### config.mk
export PLATFORM = asap7
export DESIGN_NAME = uart_frame_rx_flat
export DESIGN_NICKNAME = d
export VERILOG_FILES = /design/src/rtl/uart_frame_pkg.sv /design/src/rtl/uart_frame_if.sv /design/src/rtl/uart_frame_buf.sv /design/src/rtl/uart_frame_rx.sv /design/src/flat_wrapper.sv
export SDC_FILE = /design/constraint.sdc
export NUM_CORES = 1
export LEC_CHECK = 0
export BUFFER_PORTS_ARGS = -buffer_cell BUFx2_ASAP7_75t_R
export CAP_MARGIN = 20
export CORE_ASPECT_RATIO = 0.8
export CORE_UTILIZATION = 32
export CORNER = WC
export CTS_BUF_LIST = BUFx16f_ASAP7_75t_R
export DETAILED_ROUTE_END_ITERATION = 7
export REMOVE_ABC_BUFFERS = 1
export SYNTH_ARGS = -nofsm -noshare
export SYNTH_HDL_FRONTEND = slang
export SYNTH_SLANG_ARGS = --single-unit
### constraint.sdc
# times in ps, capacitances in fF
create_clock -name clk -period 600 [get_ports clk]
set_input_delay 60 -clock clk [delete_from_list [all_inputs] [get_ports clk]]
set_output_delay 60 -clock clk [all_outputs]
set_load 5 [all_outputs]
### src/rtl/uart_frame_pkg.sv
// uart_frame_pkg: shared types and constants for the framed UART receiver.
// State encoding, error codes and the default start-of-frame byte.
package uart_frame_pkg;

    typedef enum logic [2:0] {
        ST_IDLE,
        ST_LEN,
        ST_PAYLOAD,
        ST_CHK,
        ST_SEND
    } state_t;

    localparam logic [1:0] ERR_OVERRUN = 2'b00;
    localparam logic [1:0] ERR_LEN     = 2'b01;
    localparam logic [1:0] ERR_CHK     = 2'b10;
    localparam logic [1:0] ERR_TIMEOUT = 2'b11;

    localparam logic [7:0] DEF_HEADER  = 8'hAA;

    // Running checksum step: plain 8-bit wrap-around add.
    function automatic logic [7:0] chk_add(
        input logic [7:0] acc,
        input logic [7:0] b
    );
        return acc + b;
    endfunction

endpackage

### src/rtl/uart_frame_if.sv
// uart_frame_if: byte-strobe input, payload stream output and status.
// master drives bytes and out_ready; slave is the frame receiver.
interface uart_frame_if;

    logic       rx_data_valid;
    logic [7:0] rx_data_in;
    logic       out_valid;
    logic [7:0] out_data;
    logic       out_last;
    logic       out_ready;
    logic [7:0] frame_len;
    logic       err_valid;
    logic [1:0] err_code;
    logic       busy;

    modport master (
        output rx_data_valid,
        output rx_data_in,
        output out_ready,
        input  out_valid,
        input  out_data,
        input  out_last,
        input  frame_len,
        input  err_valid,
        input  err_code,
        input  busy
    );

    modport slave (
        input  rx_data_valid,
        input  rx_data_in,
        input  out_ready,
        output out_valid,
        output out_data,
        output out_last,
        output frame_len,
        output err_valid,
        output err_code,
        output busy
    );

endinterface

### src/rtl/uart_frame_buf.sv
// uart_frame_buf: MAX_LEN x 8 payload store.
// One synchronous write port, one asynchronous read port.
module uart_frame_buf #(
    parameter int MAX_LEN = 16,
    parameter int AW      = $clog2(MAX_LEN + 1)
) (
    input  logic          clk,
    input  logic          we_i,
    input  logic [AW-1:0] waddr_i,
    input  logic [7:0]    wdata_i,
    input  logic [AW-1:0] raddr_i,
    output logic [7:0]    rdata_o
);

    logic [7:0] mem_q [MAX_LEN];

    // Write the addressed entry; address decode keeps index widths exact.
    always_ff @(posedge clk) begin
        for (int i = 0; i < MAX_LEN; i++) begin
            if (we_i && (waddr_i == AW'(i))) begin
                mem_q[i] <= wdata_i;
            end
        end
    end

    // Combinational read mux; out-of-range addresses read as zero.
    always_comb begin
        rdata_o = '0;
        for (int i = 0; i < MAX_LEN; i++) begin
            if (raddr_i == AW'(i)) begin
                rdata_o = mem_q[i];
            end
        end
    end

endmodule

### src/rtl/uart_frame_rx.sv
// uart_frame_rx: parses HEADER/LEN/payload/CHK frames from byte strobes.
// Releases checksum-verified payloads as a valid/ready stream with last.
module uart_frame_rx
    import uart_frame_pkg::*;
#(
    parameter int         MAX_LEN     = 16,
    parameter logic [7:0] HEADER      = DEF_HEADER,
    parameter int         TIMEOUT_CYC = 15000
) (
    input  logic        clk,
    input  logic        rst,
    uart_frame_if.slave bus
);

    localparam int IW = $clog2(MAX_LEN + 1);
    localparam int TW = $clog2(TIMEOUT_CYC + 1);

    localparam logic [7:0]    LEN_MAX  = 8'(MAX_LEN);
    localparam logic [TW-1:0] TMO_LAST = TW'(TIMEOUT_CYC - 1);
    localparam logic [TW-1:0] TMO_SAT  = TW'(TIMEOUT_CYC);

    state_t        state_q, state_d;
    logic [7:0]    len_q, len_d;
    logic [7:0]    sum_q, sum_d;
    logic [IW-1:0] idx_q, idx_d;
    logic [IW-1:0] rd_q, rd_d;
    logic [TW-1:0] tmo_q, tmo_d;
    logic          err_v_q, err_v_d;
    logic [1:0]    err_c_q, err_c_d;

    logic          rx_v;
    logic [7:0]    rx_b;
    logic          we;
    logic [7:0]    rdata;
    logic          last;
    logic          in_frame;
    logic          sending;
    logic [IW-1:0] idx_nx;

    assign rx_v     = bus.rx_data_valid;
    assign rx_b     = bus.rx_data_in;
    assign sending  = (state_q == ST_SEND);
    assign in_frame = (state_q == ST_LEN) ||
                      (state_q == ST_PAYLOAD) ||
                      (state_q == ST_CHK);
    assign idx_nx   = idx_q + IW'(1);
    assign last     = (8'(rd_q) == (len_q - 8'd1));

    uart_frame_buf #(
        .MAX_LEN (MAX_LEN),
        .AW      (IW)
    ) u_buf (
        .clk     (clk),
        .we_i    (we),
        .waddr_i (idx_q),
        .wdata_i (rx_b),
        .raddr_i (rd_q),
        .rdata_o (rdata)
    );

    // State, counters, checksum and error status registers.
    always_ff @(posedge clk) begin
        if (rst) begin
            state_q <= ST_IDLE;
            len_q   <= '0;
            sum_q   <= '0;
            idx_q   <= '0;
            rd_q    <= '0;
            tmo_q   <= '0;
            err_v_q <= 1'b0;
            err_c_q <= ERR_OVERRUN;
        end else begin
            state_q <= state_d;
            len_q   <= len_d;
            sum_q   <= sum_d;
            idx_q   <= idx_d;
            rd_q    <= rd_d;
            tmo_q   <= tmo_d;
            err_v_q <= err_v_d;
            err_c_q <= err_c_d;
        end
    end

    // Frame parser, inter-byte timeout and output stream sequencing.
    always_comb begin
        state_d = state_q;
        len_d   = len_q;
        sum_d   = sum_q;
        idx_d   = idx_q;
        rd_d    = rd_q;
        tmo_d   = '0;
        err_v_d = 1'b0;
        err_c_d = err_c_q;
        we      = 1'b0;

        unique case (state_q)
            ST_IDLE: begin
                idx_d = '0;
                rd_d  = '0;
                if (rx_v && (rx_b == HEADER)) begin
                    state_d = ST_LEN;
                end
            end
            ST_LEN: begin
                if (rx_v) begin
                    if ((rx_b == 8'd0) || (rx_b > LEN_MAX)) begin
                        err_v_d = 1'b1;
                        err_c_d = ERR_LEN;
                        state_d = ST_IDLE;
                    end else begin
                        len_d   = rx_b;
                        sum_d   = rx_b;
                        idx_d   = '0;
                        state_d = ST_PAYLOAD;
                    end
                end
            end
            ST_PAYLOAD: begin
                if (rx_v) begin
                    we    = 1'b1;
                    sum_d = chk_add(sum_q, rx_b);
                    idx_d = idx_nx;
                    if (8'(idx_nx) == len_q) begin
                        state_d = ST_CHK;
                    end
                end
            end
            ST_CHK: begin
                if (rx_v) begin
                    if (rx_b == sum_q) begin
                        rd_d    = '0;
                        state_d = ST_SEND;
                    end else begin
                        err_v_d = 1'b1;
                        err_c_d = ERR_CHK;
                        state_d = ST_IDLE;
                    end
                end
            end
            ST_SEND: begin
                // Bytes arriving while the buffer drains are dropped.
                if (rx_v) begin
                    err_v_d = 1'b1;
                    err_c_d = ERR_OVERRUN;
                end
                if (bus.out_ready) begin
                    rd_d = rd_q + IW'(1);
                    if (last) begin
                        rd_d    = '0;
                        state_d = ST_IDLE;
                    end
                end
            end
            default: begin
                state_d = ST_IDLE;
            end
        endcase

        // Silence inside a frame: count, and abandon once the limit is hit.
        if (in_frame && !rx_v) begin
            if (tmo_q == TMO_LAST) begin
                err_v_d = 1'b1;
                err_c_d = ERR_TIMEOUT;
                state_d = ST_IDLE;
            end else if (tmo_q == TMO_SAT) begin
                tmo_d = tmo_q;
            end else begin
                tmo_d = tmo_q + TW'(1);
            end
        end
    end

    assign bus.out_valid = sending;
    assign bus.out_data  = sending ? rdata : 8'd0;
    assign bus.out_last  = sending && last;
    assign bus.frame_len = len_q;
    assign bus.err_valid = err_v_q;
    assign bus.err_code  = err_c_q;
    assign bus.busy      = (state_q != ST_IDLE);

endmodule
### src/flat_wrapper.sv
// flat-port wrapper written by rule: the top's interface ports become plain ports
module uart_frame_rx_flat import uart_frame_pkg::*;
#(
    parameter int         MAX_LEN     = 16,
    parameter logic [7:0] HEADER      = DEF_HEADER,
    parameter int         TIMEOUT_CYC = 15000
)
  (clk, rst, bus_rx_data_valid, bus_rx_data_in, bus_out_ready, bus_out_valid, bus_out_data, bus_out_last, bus_frame_len, bus_err_valid, bus_err_code, bus_busy);
  uart_frame_if bus_i ();
  input  logic clk;
  input  logic rst;
  input wire logic [$bits(bus_i.rx_data_valid)-1:0] bus_rx_data_valid;
  input wire logic [$bits(bus_i.rx_data_in)-1:0] bus_rx_data_in;
  input wire logic [$bits(bus_i.out_ready)-1:0] bus_out_ready;
  output wire logic [$bits(bus_i.out_valid)-1:0] bus_out_valid;
  output wire logic [$bits(bus_i.out_data)-1:0] bus_out_data;
  output wire logic [$bits(bus_i.out_last)-1:0] bus_out_last;
  output wire logic [$bits(bus_i.frame_len)-1:0] bus_frame_len;
  output wire logic [$bits(bus_i.err_valid)-1:0] bus_err_valid;
  output wire logic [$bits(bus_i.err_code)-1:0] bus_err_code;
  output wire logic [$bits(bus_i.busy)-1:0] bus_busy;
  assign bus_i.rx_data_valid = bus_rx_data_valid;
  assign bus_i.rx_data_in = bus_rx_data_in;
  assign bus_i.out_ready = bus_out_ready;
  assign bus_out_valid = bus_i.out_valid;
  assign bus_out_data = bus_i.out_data;
  assign bus_out_last = bus_i.out_last;
  assign bus_frame_len = bus_i.frame_len;
  assign bus_err_valid = bus_i.err_valid;
  assign bus_err_code = bus_i.err_code;
  assign bus_busy = bus_i.busy;
  uart_frame_rx #(.MAX_LEN(MAX_LEN), .HEADER(HEADER), .TIMEOUT_CYC(TIMEOUT_CYC)) u_core (.clk(clk), .rst(rst), .bus(bus_i));
endmodule
# Word-level counts from Yosys, hierarchy flattened
# Memory sizes are Yosys's and may differ from the RTL's.
# Index checks and enable logic that the tools add are counted.
# W data, S select, Z words.
[word_totals] ram_bits=128 mem_count=1 output_inout_bits=22 in_bits=12 register_bits=46
[mem_list] memory="u_core.u_buf.mem_q" depth=16 word_bits=8 rd=16 rd_ports_with_merged_regs=0 wr=1 line="uart_frame_buf.sv:15" text="logic [7:0] mem_q [MAX_LEN];"
[classes] n_eq_ne=46 bitwise=2 add_sub_neg=5 n_mux=136 reduce_logical=51 n_lt_le_gt_ge=1
[op_table] op="$mux W8" n=35
[op_table] op="$reduce_or A8 Y1" n=15
[op_table] op="$eq A5 B4 Y1 const B" n=16
[op_table] op="$mux W4" n=15
[op_table] op="$mux W1" n=55
[op_table] op="$eq A5 B3 Y1 const B" n=8
[op_table] op="$mux W5" n=7
[op_table] op="$mux W3" n=10
[op_table] op="$pmux W5 S3" n=2
[op_table] op="$eq A14 B14 Y1 const B" n=2
[op_table] op="$eq A5 B2 Y1 const B" n=4
[op_table] op="$logic_and A1 B1 Y1" n=19
[op_table] op="$eq A5 B8 Y1" n=2
[op_table] op="$mux W2" n=8
[op_table] op="$pmux W8 S2" n=1
[op_table] op="$pmux W3 S5" n=1
[op_table] op="$add A14 B1 Y14 const B" n=1
[op_table] op="$ne A2 B2 Y1 const B" n=6
[op_table] op="$reduce_and A4 Y1" n=3
[op_table] op="$add A5 B1 Y5 const B" n=2
[op_table] op="$eq A5 B1 Y1 const B" n=2
[op_table] op="$logic_not A5 Y1" n=2
[op_table] op="$reduce_bool A3 Y1" n=3
[op_table] op="$add A8 B8 Y8" n=1
[op_table] op="other kinds (17)" n=21

# Longest topological paths before layout
# Gate-level depths: netlist of run 1.
[depth] word_depth=21 mapped_depth=16 ltp_nobuf=14

# By module
# From an unflattened synthesis of run 1, not the netlist that was laid out.
[unflattened] hier_cells=1028 area_unflattened_um2=133.247
[by_module_without_submodules] module="uart_frame_buf" area_each_um2=85.410 n_inst=1 cells_each=627
[by_module_without_submodules] module="uart_frame_rx" area_each_um2=47.837 n_inst=1 cells_each=401

# Least setup slack after synthesis of run 1
# No wires, ideal clock.
[synth_path] path_kind="input-to-reg" from="input bus_rx_data_in[0]" to="register u_core.sum_q[7]" path_stages=16 setup_time_ps=8.5 path_slack_ps=-76.0 required_ps=591.5 arrival_ps=667.6 path_cell_list="BUFx2 -> BUFx2 -> AND2x2 -> FAx1 -> FAx1 -> INVx1 -> FAx1 -> FAx1 -> INVx1 -> FAx1 -> FAx1 -> AND3x1 -> AO21x1 -> AO22x1 -> AO32x1 -> BUFx2"
[synth_via] elab_chain_len=4 word_cells_on_any_way=8 classes_between="add/sub: 1; order compare: 1; eq/ne: 1; mux: 2; reduce/logical: 3"
[synth_rtl] item="start: declaration" line="flat_wrapper.sv:13" text="input wire logic [$bits(bus_i.rx_data_in)-1:0] bus_rx_data_in;"
[synth_rtl] item="$gt A8 B5 Y1 or $logic_not A8 Y1 (tied branches)" line="uart_frame_rx.sv:106" text="if ((rx_b == 8'd0) || (rx_b > LEN_MAX)) begin"
[synth_rtl] item="$logic_or A1 B1 Y1" line="uart_frame_rx.sv:106"
[synth_rtl] item="$ne A2 B2 Y1 (no source line)"
[synth_rtl] item="$reduce_and A4 Y1 (no source line)"
[synth_rtl] item="end signal: assignment" line="uart_frame_rx.sv:75" text="sum_q <= sum_d;"
[synth_rtl] item="end: declaration" line="uart_frame_rx.sv:24" text="logic [7:0] sum_q, sum_d;"
# Several ways; a longest one is shown, not always the timed one. The select of a mux whose other input is x is not followed.
# A chain may end at the register's enable or synchronous reset.

# Worst setup path after layout of run 1
[layout_path] from="register u_core.sum_q[0]" to="register u_core.sum_q[7]"
[layout_via] elab_chain_len=3
[layout_rtl] item="$add A8 B8 Y8" line="uart_frame_pkg.sv:25" text="return acc + b;"
[layout_rtl] item="$mux W8" line="uart_frame_rx.sv:119" text="if (rx_v) begin"
[layout_rtl] item="$pmux W8 S2" line="uart_frame_rx.sv:96" text="unique case (state_q)"
# No other way between the ends. The select of a mux whose other input is x is not followed.

==> flow_summary.ini, run 1 <==
[floorplanning]
die_w_um = 24.32
fp.dieH_um = 19.85
die_area_um2 = 482.8
core-area_um2 = 390.5
num_rows = 65
start_util = 0.3265
ios = 34

[final_layout]
multiInputGateArea_um2 = 67.80
n_antenna_cell = 0
layout-area-overhead-vs-synth_pct = 10.37
drive_above_1_share = 0.3103
final_core_util = 0.3604
nets = 1017
n_fill_cell = 1759
regArea_um2 = 50.75

[synthesis]
ys_ff_latch = 174
yosys.area.top_type = DFFHQNx1
synthFlopType = DFFHQNx1
yosys_warnings = 1
avgSynthCellArea_um2 = 0.1302
yosysUniqueCellTypes = 35
synthArstFlopShare = 0
netlist_instances = 979
syn_area_um2 = 127.5
synth_top_cell_area_share = 0.3979
yosysSeqAreaShare = 0.3979
ys_top_cells_by_area = DFFHQNx1 40%, AO21x1 8.6%, NOR2x1 7.2%

[drt]
vias = 8946
route.m3.wl_um = 1200
wl_um = 2835
drc_errors = 0
drtIter0Drc = 236
wl_m4_um = 303
drt_pre_antenna_iters = 4
viasPerCell = 7.834
wire_per_inst_um = 2.482
wl_m2_um = 1301
ant_nets = 0

[timing]
setup_viol = 10
fmax_ghz = 1.593
period_minus_slack_ps = 627.8
finalCritPeriodShare = 1.046
maxSlewViolCount = 0
rsz0062_at_grt = true
fin_skew_ps = 9.356
hold_violations = 0
worst_pin_slew_ps = 229.3
setup_ws_ps = -27.76
slew_headroom = 0.2835

[cts]
cts_sinks = 174
cts-root-buf = BUFx16f
clk_path_buf_depth = 2
cts_tree = built
htree_levels = 4
clk_latency_ps = 87
numCtsBuffers = 17
path_clk_slew_ps = 19

[power]
power_uw = 627.6
combPwrFrac = 0.022
power_density_mw_per_mm2 = 4460
clkPwrFrac = 0.545
irDropWorstVdd_v = 0.002364
power.switching_uw = 131.1
power.internal_uw = 494.5
p_seq_frac = 0.433
leakagePower_uw = 2.024
switching_share = 0.2089

[placement]
place.gp.congestion = 0.5684
portBuffers = 33
dp_slack_ps = -25.83
dpl.hpwl_um = 1970

[worst_setup_path]
worst-path-max-fanout = 4
arrival_ps = 688
crit_chain = INVx1 -> AND2x2 -> FAx1 -> FAx1 -> INVx1 -> FAx1 -> FAx1 -> INVx1 -> FAx1 -> FAx1 -> AND3x1 -> AO21x1 -> AO22x1 -> AO32x1
path_common_cell = FAx1
cp_num_buf_inv = 3
crit_type = reg -> reg
crit_path_start_kind = flop
end_kind = flop
worstPathRequired_ps = 660
crit_path_top_delay_cell = DFFHQNx1
max_stage_delay_ps = 80
cp_top_family = adder cells

[min_path]
hold_path_class = in -> reg

[global_routing]
gr-total-overflow = 0
grt_max_degree = 23
track_usage = 0.07155
grt_pass1_wl_um = 4276
first_global_vias = 7692

[status]
violations = negative setup slack
status = finished with violations

[run]
maxCapViolCount = 0
cell families after synthesis:
kind of cell             Yosys count  share of synthesized area
AO/OA/AOI/OAI                    292                     0.2494
XOR/XNOR                          25                    0.03145
adder cells (fa/ha/maj)            6                   0.009605
buffers and inverters            147                    0.07227
flip-flops                       174                     0.3979
AND/OR/NAND/NOR                  335                     0.2393
path summary, 6_finish.rpt:
path,start,to,slack (ps),cells past startpoint
max,u_core.sum_q[0],u_core.sum_q[7],-28,14
max reg2reg,u_core.sum_q[0],u_core.sum_q[7],-28,14
min,rst,u_core.bus.err_valid,41,2
min reg2reg,u_core.u_buf.mem_q[0][42],u_core.u_buf.mem_q[0][42],97,2
worst reg2reg max path, stage by stage, from the launching register on:
cell	delay (ps)
DFFHQNx1	80
INVx1	23
AND2x2	35
FAx1	34
FAx1	41
INVx1	28
FAx1	44
FAx1	41
INVx1	29
FAx1	37
FAx1	64
AND3x1	56
AO21x1	25
AO22x1	30
AO32x1	36
registers in the layout, indices dropped and copies added, names as in the netlist, 2 cells and up:
| register | flops |
|---|---|
| u_core.tmo_q | 14 |
| u_core.sum_q | 8 |
| u_core.u_buf.mem_q | 128 |
| u_core.state_q | 3 |
| u_core.bus.frame_len | 8 |
| u_core.rd_q | 5 |
| u_core.idx_q | 5 |
| u_core.bus.err_code | 2 |
metal layers:
metal,global-route usage,vias up,share of wire
M1,-,3446,-
M2,0.1922,4977,0.46
M3,0.1218,486,0.42
M4,0.02592,37,0.11
M5,0.01175,0,0.010
M6,0,0,0
M7,0,-,0
final cells by class:
cell class	instances	area share
multi-input combinational	658	0.4818
timing repair buffer	86	0.04952
inverter	62	0.01937
tap	130	0.02694
clock inverter	8	0.007045
clock buffer	24	0.05470
sequential	174	0.3607
cell usage after synthesis (3+ instances only):
| library cell | number |
|---|---|
| AND5x1 | 7 |
| FAx1 | 6 |
| NOR2x1 | 105 |
| AND2x2 | 25 |
| OR2x2 | 18 |
| OA222x2 | 20 |
| OA211x2 | 35 |
| DFFHQNx1 | 174 |
| XNOR2x2 | 11 |
| OR4x1 | 11 |
| INVx1 | 62 |
| NAND3x1 | 3 |
| AO221x1 | 14 |
| BUFx3 | 5 |
| OR5x1 | 12 |
| OAI21x1 | 3 |
| AOI211x1 | 3 |
| AO32x1 | 6 |
| OA21x2 | 57 |
| OR3x1 | 30 |
| AO22x1 | 6 |
| NAND2x1 | 78 |
| AO21x1 | 126 |
| AOI21x1 | 16 |
| XOR2x2 | 14 |
| BUFx2 | 76 |
| AND4x1 | 14 |
| AND3x1 | 31 |
timing repair:
action | CTS | global route
gates resized for setup | 21 | 12
setup buffers | 10 | 5
pin swaps | 10 | 18
cloned | 0 | 1
hold buffers | 0 | 0
endpoints found under the setup margin | 11 | 11
per-stage QoR:
stage | hold slack [ps] | TNS (ps) | std cells | cell area, µm²
final | 41.33 | -200.2 | 1142 | 140.7
after global routing | 40.14 | -416.6 | 1142 | 140.7
after CTS | 35.14 | -191.7 | 1136 | 140.1
after detailed placement | 95.80 | -42.14 | 1094 | 130.1
after global placement | 96.35 | -25.17 | 1094 | 130.1
after floorplan | 51.32 | -39.07 | 894 | 121.0
layout by cell type (no fill, tap or decap), types with 13 or more instances in the layout:
master / n
OR3x1: 27
BUFx2: 62
NAND2x1: 77
OA211x2: 35
INVx1: 61
OA21x2: 57
AOI21x1: 16
AO21x1: 126
AND2x2: 25
OA222x2: 20
XOR2x2: 14
DFFHQNx1: 173
NOR2x1: 104
BUFx3: 18
AO221x1: 14
AND4x1: 13
BUFx16f: 24
AND3x1: 31
OR2x2: 18
power by group through the flow:
stage	registers (µW)	logic, µW	clock network [µW]
global placement	280	13.9	0
finish	272	13.7	342
global route	271	14.5	354
detailed placement	280	13.8	0
CTS	272	13.9	345
floorplan	280	4.89	0
No activity file was read; power rests on OpenSTA's default activity.
==> inputs of run 2 (changes only) <==
PLACE_DENSITY = 0.63   (was default)
TNS_END_PERCENT = 50   (was default)
==> run 2 against run 1 <==
  * The run still ends with negative setup slack unresolved
  * Via count is 0.74% higher
  * Clock power is 7.3% lower
  * Routed wire length is 0.11% lower
  * Clock skew is 0.76 ps lower
  * Global-route usage is 0.086 points higher
  * Total power is 4.0% lower
  * Flip-flop and latch count stayed put
  * Non-clock buffer count is 4 lower
  * Largest cell class unchanged
  * Largest power group unchanged
==> flow_summary.ini, run 2 (same netlist as run 1, synthesis figures left out) <==
[final_layout]
final_cell_mix = 173 x DFFHQNx1, 126 x AO21x1, 104 x NOR2x1, 77 x NAND2x1
n_fill_cell = 1754
largest_reg_flops = 128
final_core_util = 0.3582
nets = 1013
n_antenna_cell = 0
final_common_cell = DFFHQNx1
drive_above_1_share = 0.3075
regMostFlops = u_core.u_buf.mem_q
layout-area-overhead-vs-synth_pct = 9.697
top_regs = u_core.u_buf.mem_q: 128 flops, u_core.tmo_q: 14 flops

[power]
power.internal_uw = 470.0
power_density_mw_per_mm2 = 4308
power.switching_uw = 130.5
irDropWorstVdd_v = 0.002199
p_seq_frac = 0.451
clkPwrFrac = 0.526
switching_share = 0.2167
combPwrFrac = 0.023
leakagePower_uw = 1.996

[timing]
setup_viol = 11
period_minus_slack_ps = 626.3
maxSlewViolCount = 0
setup_ws_ps = -26.31
hold_violations = 0
worst_pin_slew_ps = 231.4
fmax_ghz = 1.597
rsz0062_at_grt = true
fin_skew_ps = 8.599
slew_headroom = 0.2769
finalCritPeriodShare = 1.044

[drt]
viasPerCell = 7.919
wl_um = 2832
drt_pre_antenna_iters = 4
drc_errors = 0
wire_per_inst_um = 2.489
ant_nets = 0
wl_m4_um = 296
vias = 9012
route.m3.wl_um = 1208
wl_m2_um = 1291
drtIter0Drc = 252

[global_routing]
gr-total-overflow = 0
grt_pass1_wl_um = 4345
first_global_vias = 7874
track_usage = 0.07241
grt_max_degree = 23

[placement]
dp_slack_ps = -26.32
dpl.hpwl_um = 1966
place.gp.congestion = 0.5736
portBuffers = 33

[worst_setup_path]
path_common_cell = BUFx3
crit_chain = BUFx3 -> NAND2x2 -> OR4x1 -> BUFx3 -> OA222x2 -> AO21x1 -> AO22x2 -> AOI21x1 -> BUFx3
arrival_ps = 566
worst-path-max-fanout = 7
crit_type = reg -> out
max_stage_delay_ps = 110
crit_path_start_kind = flop
crit_path_top_delay_cell = DFFHQNx1
end_kind = primary output
reg2reg_depth = 14
worstPathRequired_ps = 540

[min_path]
hold_path_class = in -> reg
whs_path_depth = 5

[floorplanning]
die_w_um = 24.32
start_util = 0.3265
ios = 34
num_rows = 65
die_area_um2 = 482.8
fp.dieH_um = 19.85
core-area_um2 = 390.5

[status]
status = finished with violations
violations = negative setup slack

[cts]
cts_sinks = 174
htree_levels = 4
clk_latency_ps = 86
cts_tree = built
numCtsBuffers = 17
path_clk_slew_ps = 19
hold_buffers = 0
clk_path_buf_depth = 2
cts-root-buf = BUFx16f

[run]
maxCapViolCount = 0
==> run 2: cell count changes in the layout (fill, tap and decap cells not counted), sizes merged <==
cell / previous run / this run
BUF: 110 / 103
INV: 69 / 71
CKINVDC: 1 / 2
==> run 2: worst max-delay path, delay by kind of cell, from the launching register on <==
kind                   cells  cell delay [ps]
AND/OR/NAND/NOR            2               84
AO/OA/AOI/OAI              4              156
buffers and inverters      3              128
flip-flops                 1              110
==> run 2: layout make-up <==
cell class / instances / area (µm²) / area share
flip-flops and latches: 174 / 50.75 / 0.3629
well taps: 130 / 3.791 / 0.02710
clock buffers: 21 / 6.736 / 0.04816
clock inverters: 11 / 1.443 / 0.01032
repair buffers: 82 / 6.619 / 0.04733
inverters: 62 / 2.741 / 0.01960
multi-input cells: 658 / 67.78 / 0.4846
==> run 2: final timing paths <==
check,from,to,slack [ps]
setup reg to reg,u_core.sum_q[0],u_core.sum_q[7],-25
hold reg to reg,u_core.u_buf.mem_q[0][10],u_core.u_buf.mem_q[0][10],97
hold / removal,bus_out_ready,u_core.state_q[2],45
setup / recovery,u_core.rd_q[2],bus_out_data[4],-26
==> run 2: metrics by stage <==
stage | power (µW) | std cells | area [µm²] | hold slack (ps) | TNS [ps]
after floorplan | 284.7 | 894 | 121.0 | 51.32 | -39.07
after global placement | 293.7 | 1093 | 130.0 | 96.50 | -24.71
after detailed placement | 293.6 | 1093 | 130.0 | 96.22 | -44.49
after CTS | 605.1 | 1136 | 139.7 | 40.70 | -241.7
after global routing | 614.0 | 1138 | 139.9 | 44.23 | -479.4
final | 602.5 | 1138 | 139.9 | 45.05 | -241.6
==> run 2: timing repair <==
item	CTS	global route
resized for setup	34	1
endpoints found under the setup margin	11	11
pin swaps	14	14
cloned	0	0
setup buffers	11	2
==> run 2: metal layers <==
layer / track usage / part of all wire / vias to the layer above
M1: - / - / 3439
M2: 0.1935 / 0.46 / 5057
M3: 0.1237 / 0.43 / 485
M4: 0.02648 / 0.10 / 31
M5: 0.01217 / 0.013 / 0
M6: 0 / 0 / 0
M7: 0 / 0 / -
==> run 2: power groups by stage <==
stage	logic, µW	clock network, µW	registers [µW]
2_1_floorplan	4.89	0	280
4_1_cts	13.9	319	272
6_report	13.8	317	272
3_5_place_dp	13.8	0	280
5_1_grt	14.5	328	272
3_3_place_gp	13.9	0	280
==> inputs of run 3 (changes only) <==
ABC_AREA = 1   (was default)
==> run 3 against run 2 <==
  * The run still ends with negative setup slack unresolved
  * Total power increased by 1.1%
  * Via count increased by 5.3%
  * Utilization increased by 0.16 points
  * Worst setup slack improved by 22 ps
  * Final area increased by 9.9%
  * Critical path type unchanged
  * Routed wire length increased by 6.9%
  * Cell count increased by 14%
  * Critical endpoint is now bus_out_data[3]
  * Flip-flop and latch count unchanged
  * Clock skew increased by 4.0 ps
  * Global-route usage decreased by 0.23 points
  * Combinational power increased by 67%
  * Clock-buffer cell count decreased by 1
==> flow_summary.ini, run 3 <==
[status]
status = finished with violations
violations = negative setup slack

[timing]
maxSlewViolCount = 0
setup_viol = 2
setup_ws_ps = -4.251
fmax_ghz = 1.655
fin_skew_ps = 12.58
slew_headroom = 0.1957
worst_pin_slew_ps = 257.4
rsz0062_at_grt = true
hold_violations = 0
finalCritPeriodShare = 1.007
period_minus_slack_ps = 604.3

[synthesis]
synthTopCellsByCount = 174 x DFFHQNx1, 149 x AO21x1, 149 x NOR2x1
syn_area_um2 = 139.5
synthArstFlopShare = 0
yosys.area.top_type = DFFHQNx1
yosysSeqAreaShare = 0.3638
netlist_instances = 1110
synth_top_cell_area_share = 0.3638
synthFlopType = DFFHQNx1
yosys_warnings = 1
yosysMostFrequentCell = DFFHQNx1
ys_top_cells_by_area = DFFHQNx1 36%, AO21x1 9.3%, NOR2x1 9.3%
yosysUniqueCellTypes = 39
avgSynthCellArea_um2 = 0.1256
ys_ff_latch = 174

[drt]
wl_um = 3026
vias = 9492
ant_nets = 0
drt_pre_antenna_iters = 4
drc_errors = 0
viasPerCell = 7.296
drtIter0Drc = 199
wire_per_inst_um = 2.326

[placement]
portBuffers = 33
dpl.hpwl_um = 2164
dpl_cell_area_um2 = 141.7
place.gp.congestion = 0.5830
dp_slack_ps = 9.110

[worst_setup_path]
end_kind = primary output
worstPathRequired_ps = 540
arrival_ps = 544
crit_path_top_delay_cell = DFFHQNx2
crit_path_start_kind = flop
max_stage_delay_ps = 124
crit_chain = BUFx6f -> NAND3x2 -> BUFx6f -> NOR3x2 -> NOR3x1 -> AOI21x1 -> NOR3x1 -> OAI21x1 -> OAI21x1 -> AOI21x1 -> BUFx3
worst-path-max-fanout = 6
r2r_setup_slack_ps = 27
crit_type = reg -> out

[final_layout]
final_cell_mix = 172 x DFFHQNx1, 149 x AO21x1, 146 x NOR2x1, 119 x INVx1, 83 x NAND2x1
drive_above_1_share = 0.2292
layout-area-overhead-vs-synth_pct = 10.26
n_fill_cell = 1962
top_regs = u_core.u_buf.mem_q: 128 flops, u_core.tmo_q: 14 flops
largest_reg_flops = 128
final_common_cell = DFFHQNx1
regMostFlops = u_core.u_buf.mem_q
n_antenna_cell = 0
nets = 1170
final_area_um2 = 153.8

[global_routing]
first_global_vias = 8185
gr-total-overflow = 0
grt_pass1_wl_um = 4569
track_usage = 0.07013
grt_max_degree = 22

[floorplanning]
num_rows = 68
core-area_um2 = 427.3
fp.dieH_um = 20.67
start_util = 0.3264
ios = 34
die_area_um2 = 523.8
die_w_um = 25.34

[cts]
path_clk_slew_ps = 19
cts_tree = built
hold_buffers = 0
cts-root-buf = BUFx16f
numCtsBuffers = 17
clk_latency_ps = 89
htree_levels = 4
cts_sinks = 174
clk_path_buf_depth = 2

[power]
power_density_mw_per_mm2 = 3962
irDropWorstVdd_v = 0.002353
leakagePower_uw = 2.150
power_uw = 609.2

[min_path]
hold_path_class = in -> reg

[run]
maxCapViolCount = 0
[run 3: cell count changes in the layout (fill, tap and decap cells not counted), sizes merged, moves of 22 or more]
cell,previous run,this run
AND3,31,53
AO21,126,153
INV,71,142
NOR2,105,161
NOR3,1,41
OA21,57,33
OAI21,3,36
[run 3: final cells by class]
class | instances | area [µm²] | share of cell area
multi-input cells | 734 | 76.82 | 0.4996
flip-flops and latches | 174 | 50.77 | 0.3302
repair buffers | 93 | 8.092 | 0.05263
clock buffers | 20 | 6.415 | 0.04172
inverters | 132 | 6.182 | 0.04020
well taps | 136 | 3.966 | 0.02579
clock inverters | 12 | 1.516 | 0.009862
[run 3: metal layers]
metal,GRT usage,routed length [µm],vias to the layer above
M7,0,0,-
M4,0.02259,320,50
M6,0,0,0
M2,0.1930,1399,5269
M1,-,-,3674
M3,0.1175,1263,499
M5,0.01216,44,0
[run 3: per-stage QoR]
step | TNS, ps | utilization | cells | hold slack [ps]
floorplan | -128.7 | - | 1038 | 51.32
global placement | 0 | 0.3317 | 1243 | 77.59
detailed placement | 0 | 0.3317 | 1243 | 78.71
CTS | -30.01 | 0.3565 | 1292 | 34.64
global route | -162.8 | 0.3598 | 1301 | 38.53
finish | -4.757 | 0.3598 | 1301 | 37.26
[run 3: what timing repair did]
action	CTS	global route
pin swaps	15	20
resized for setup	32	14
endpoints found under the setup margin	9	10
setup buffers	15	8
gates cloned	2	1
[run 3: power by group]
part	internal (µW)	total [µW]	switching, µW
Sequential	274	276	1.32
Clock	187	310	123
Combinational	8.22	23.1	13.4
Total	469	609	138
[run 3: worst paths after layout]
check / start / endpoint / cells after the start
max: u_core.rd_q[1] / bus_out_data[3] / 11
min: rst / u_core.bus.err_valid / 2
max reg2reg: u_core.sum_q[1] / u_core.sum_q[7] / 13
min reg2reg: u_core.tmo_q[13] / u_core.tmo_q[13] / 1
[run 3: cells by family (layout without fill, tap and decap cells)]
| logic type | after synthesis | in the layout | share of synthesized area |
|---|---|---|---|
| adders and majority gates | 6 | 6 | 0.008782 |
| and+or+nand+nor | 425 | 427 | 0.3077 |
| xor gates and xnor gates | 21 | 21 | 0.02415 |
| buffers and inverters | 204 | 257 | 0.09315 |
| DFF | 174 | 174 | 0.3638 |
| AOI/OAI and AO/OA | 280 | 280 | 0.2024 |
[run 3: worst max-delay path: cells and delay by family, from the launching register on]
| family | cells | cell delay (ps) |
|---|---|---|
| flops | 1 | 124 |
| buf+inv | 3 | 126 |
| simple gates | 4 | 116 |
| compound gates | 4 | 87 |
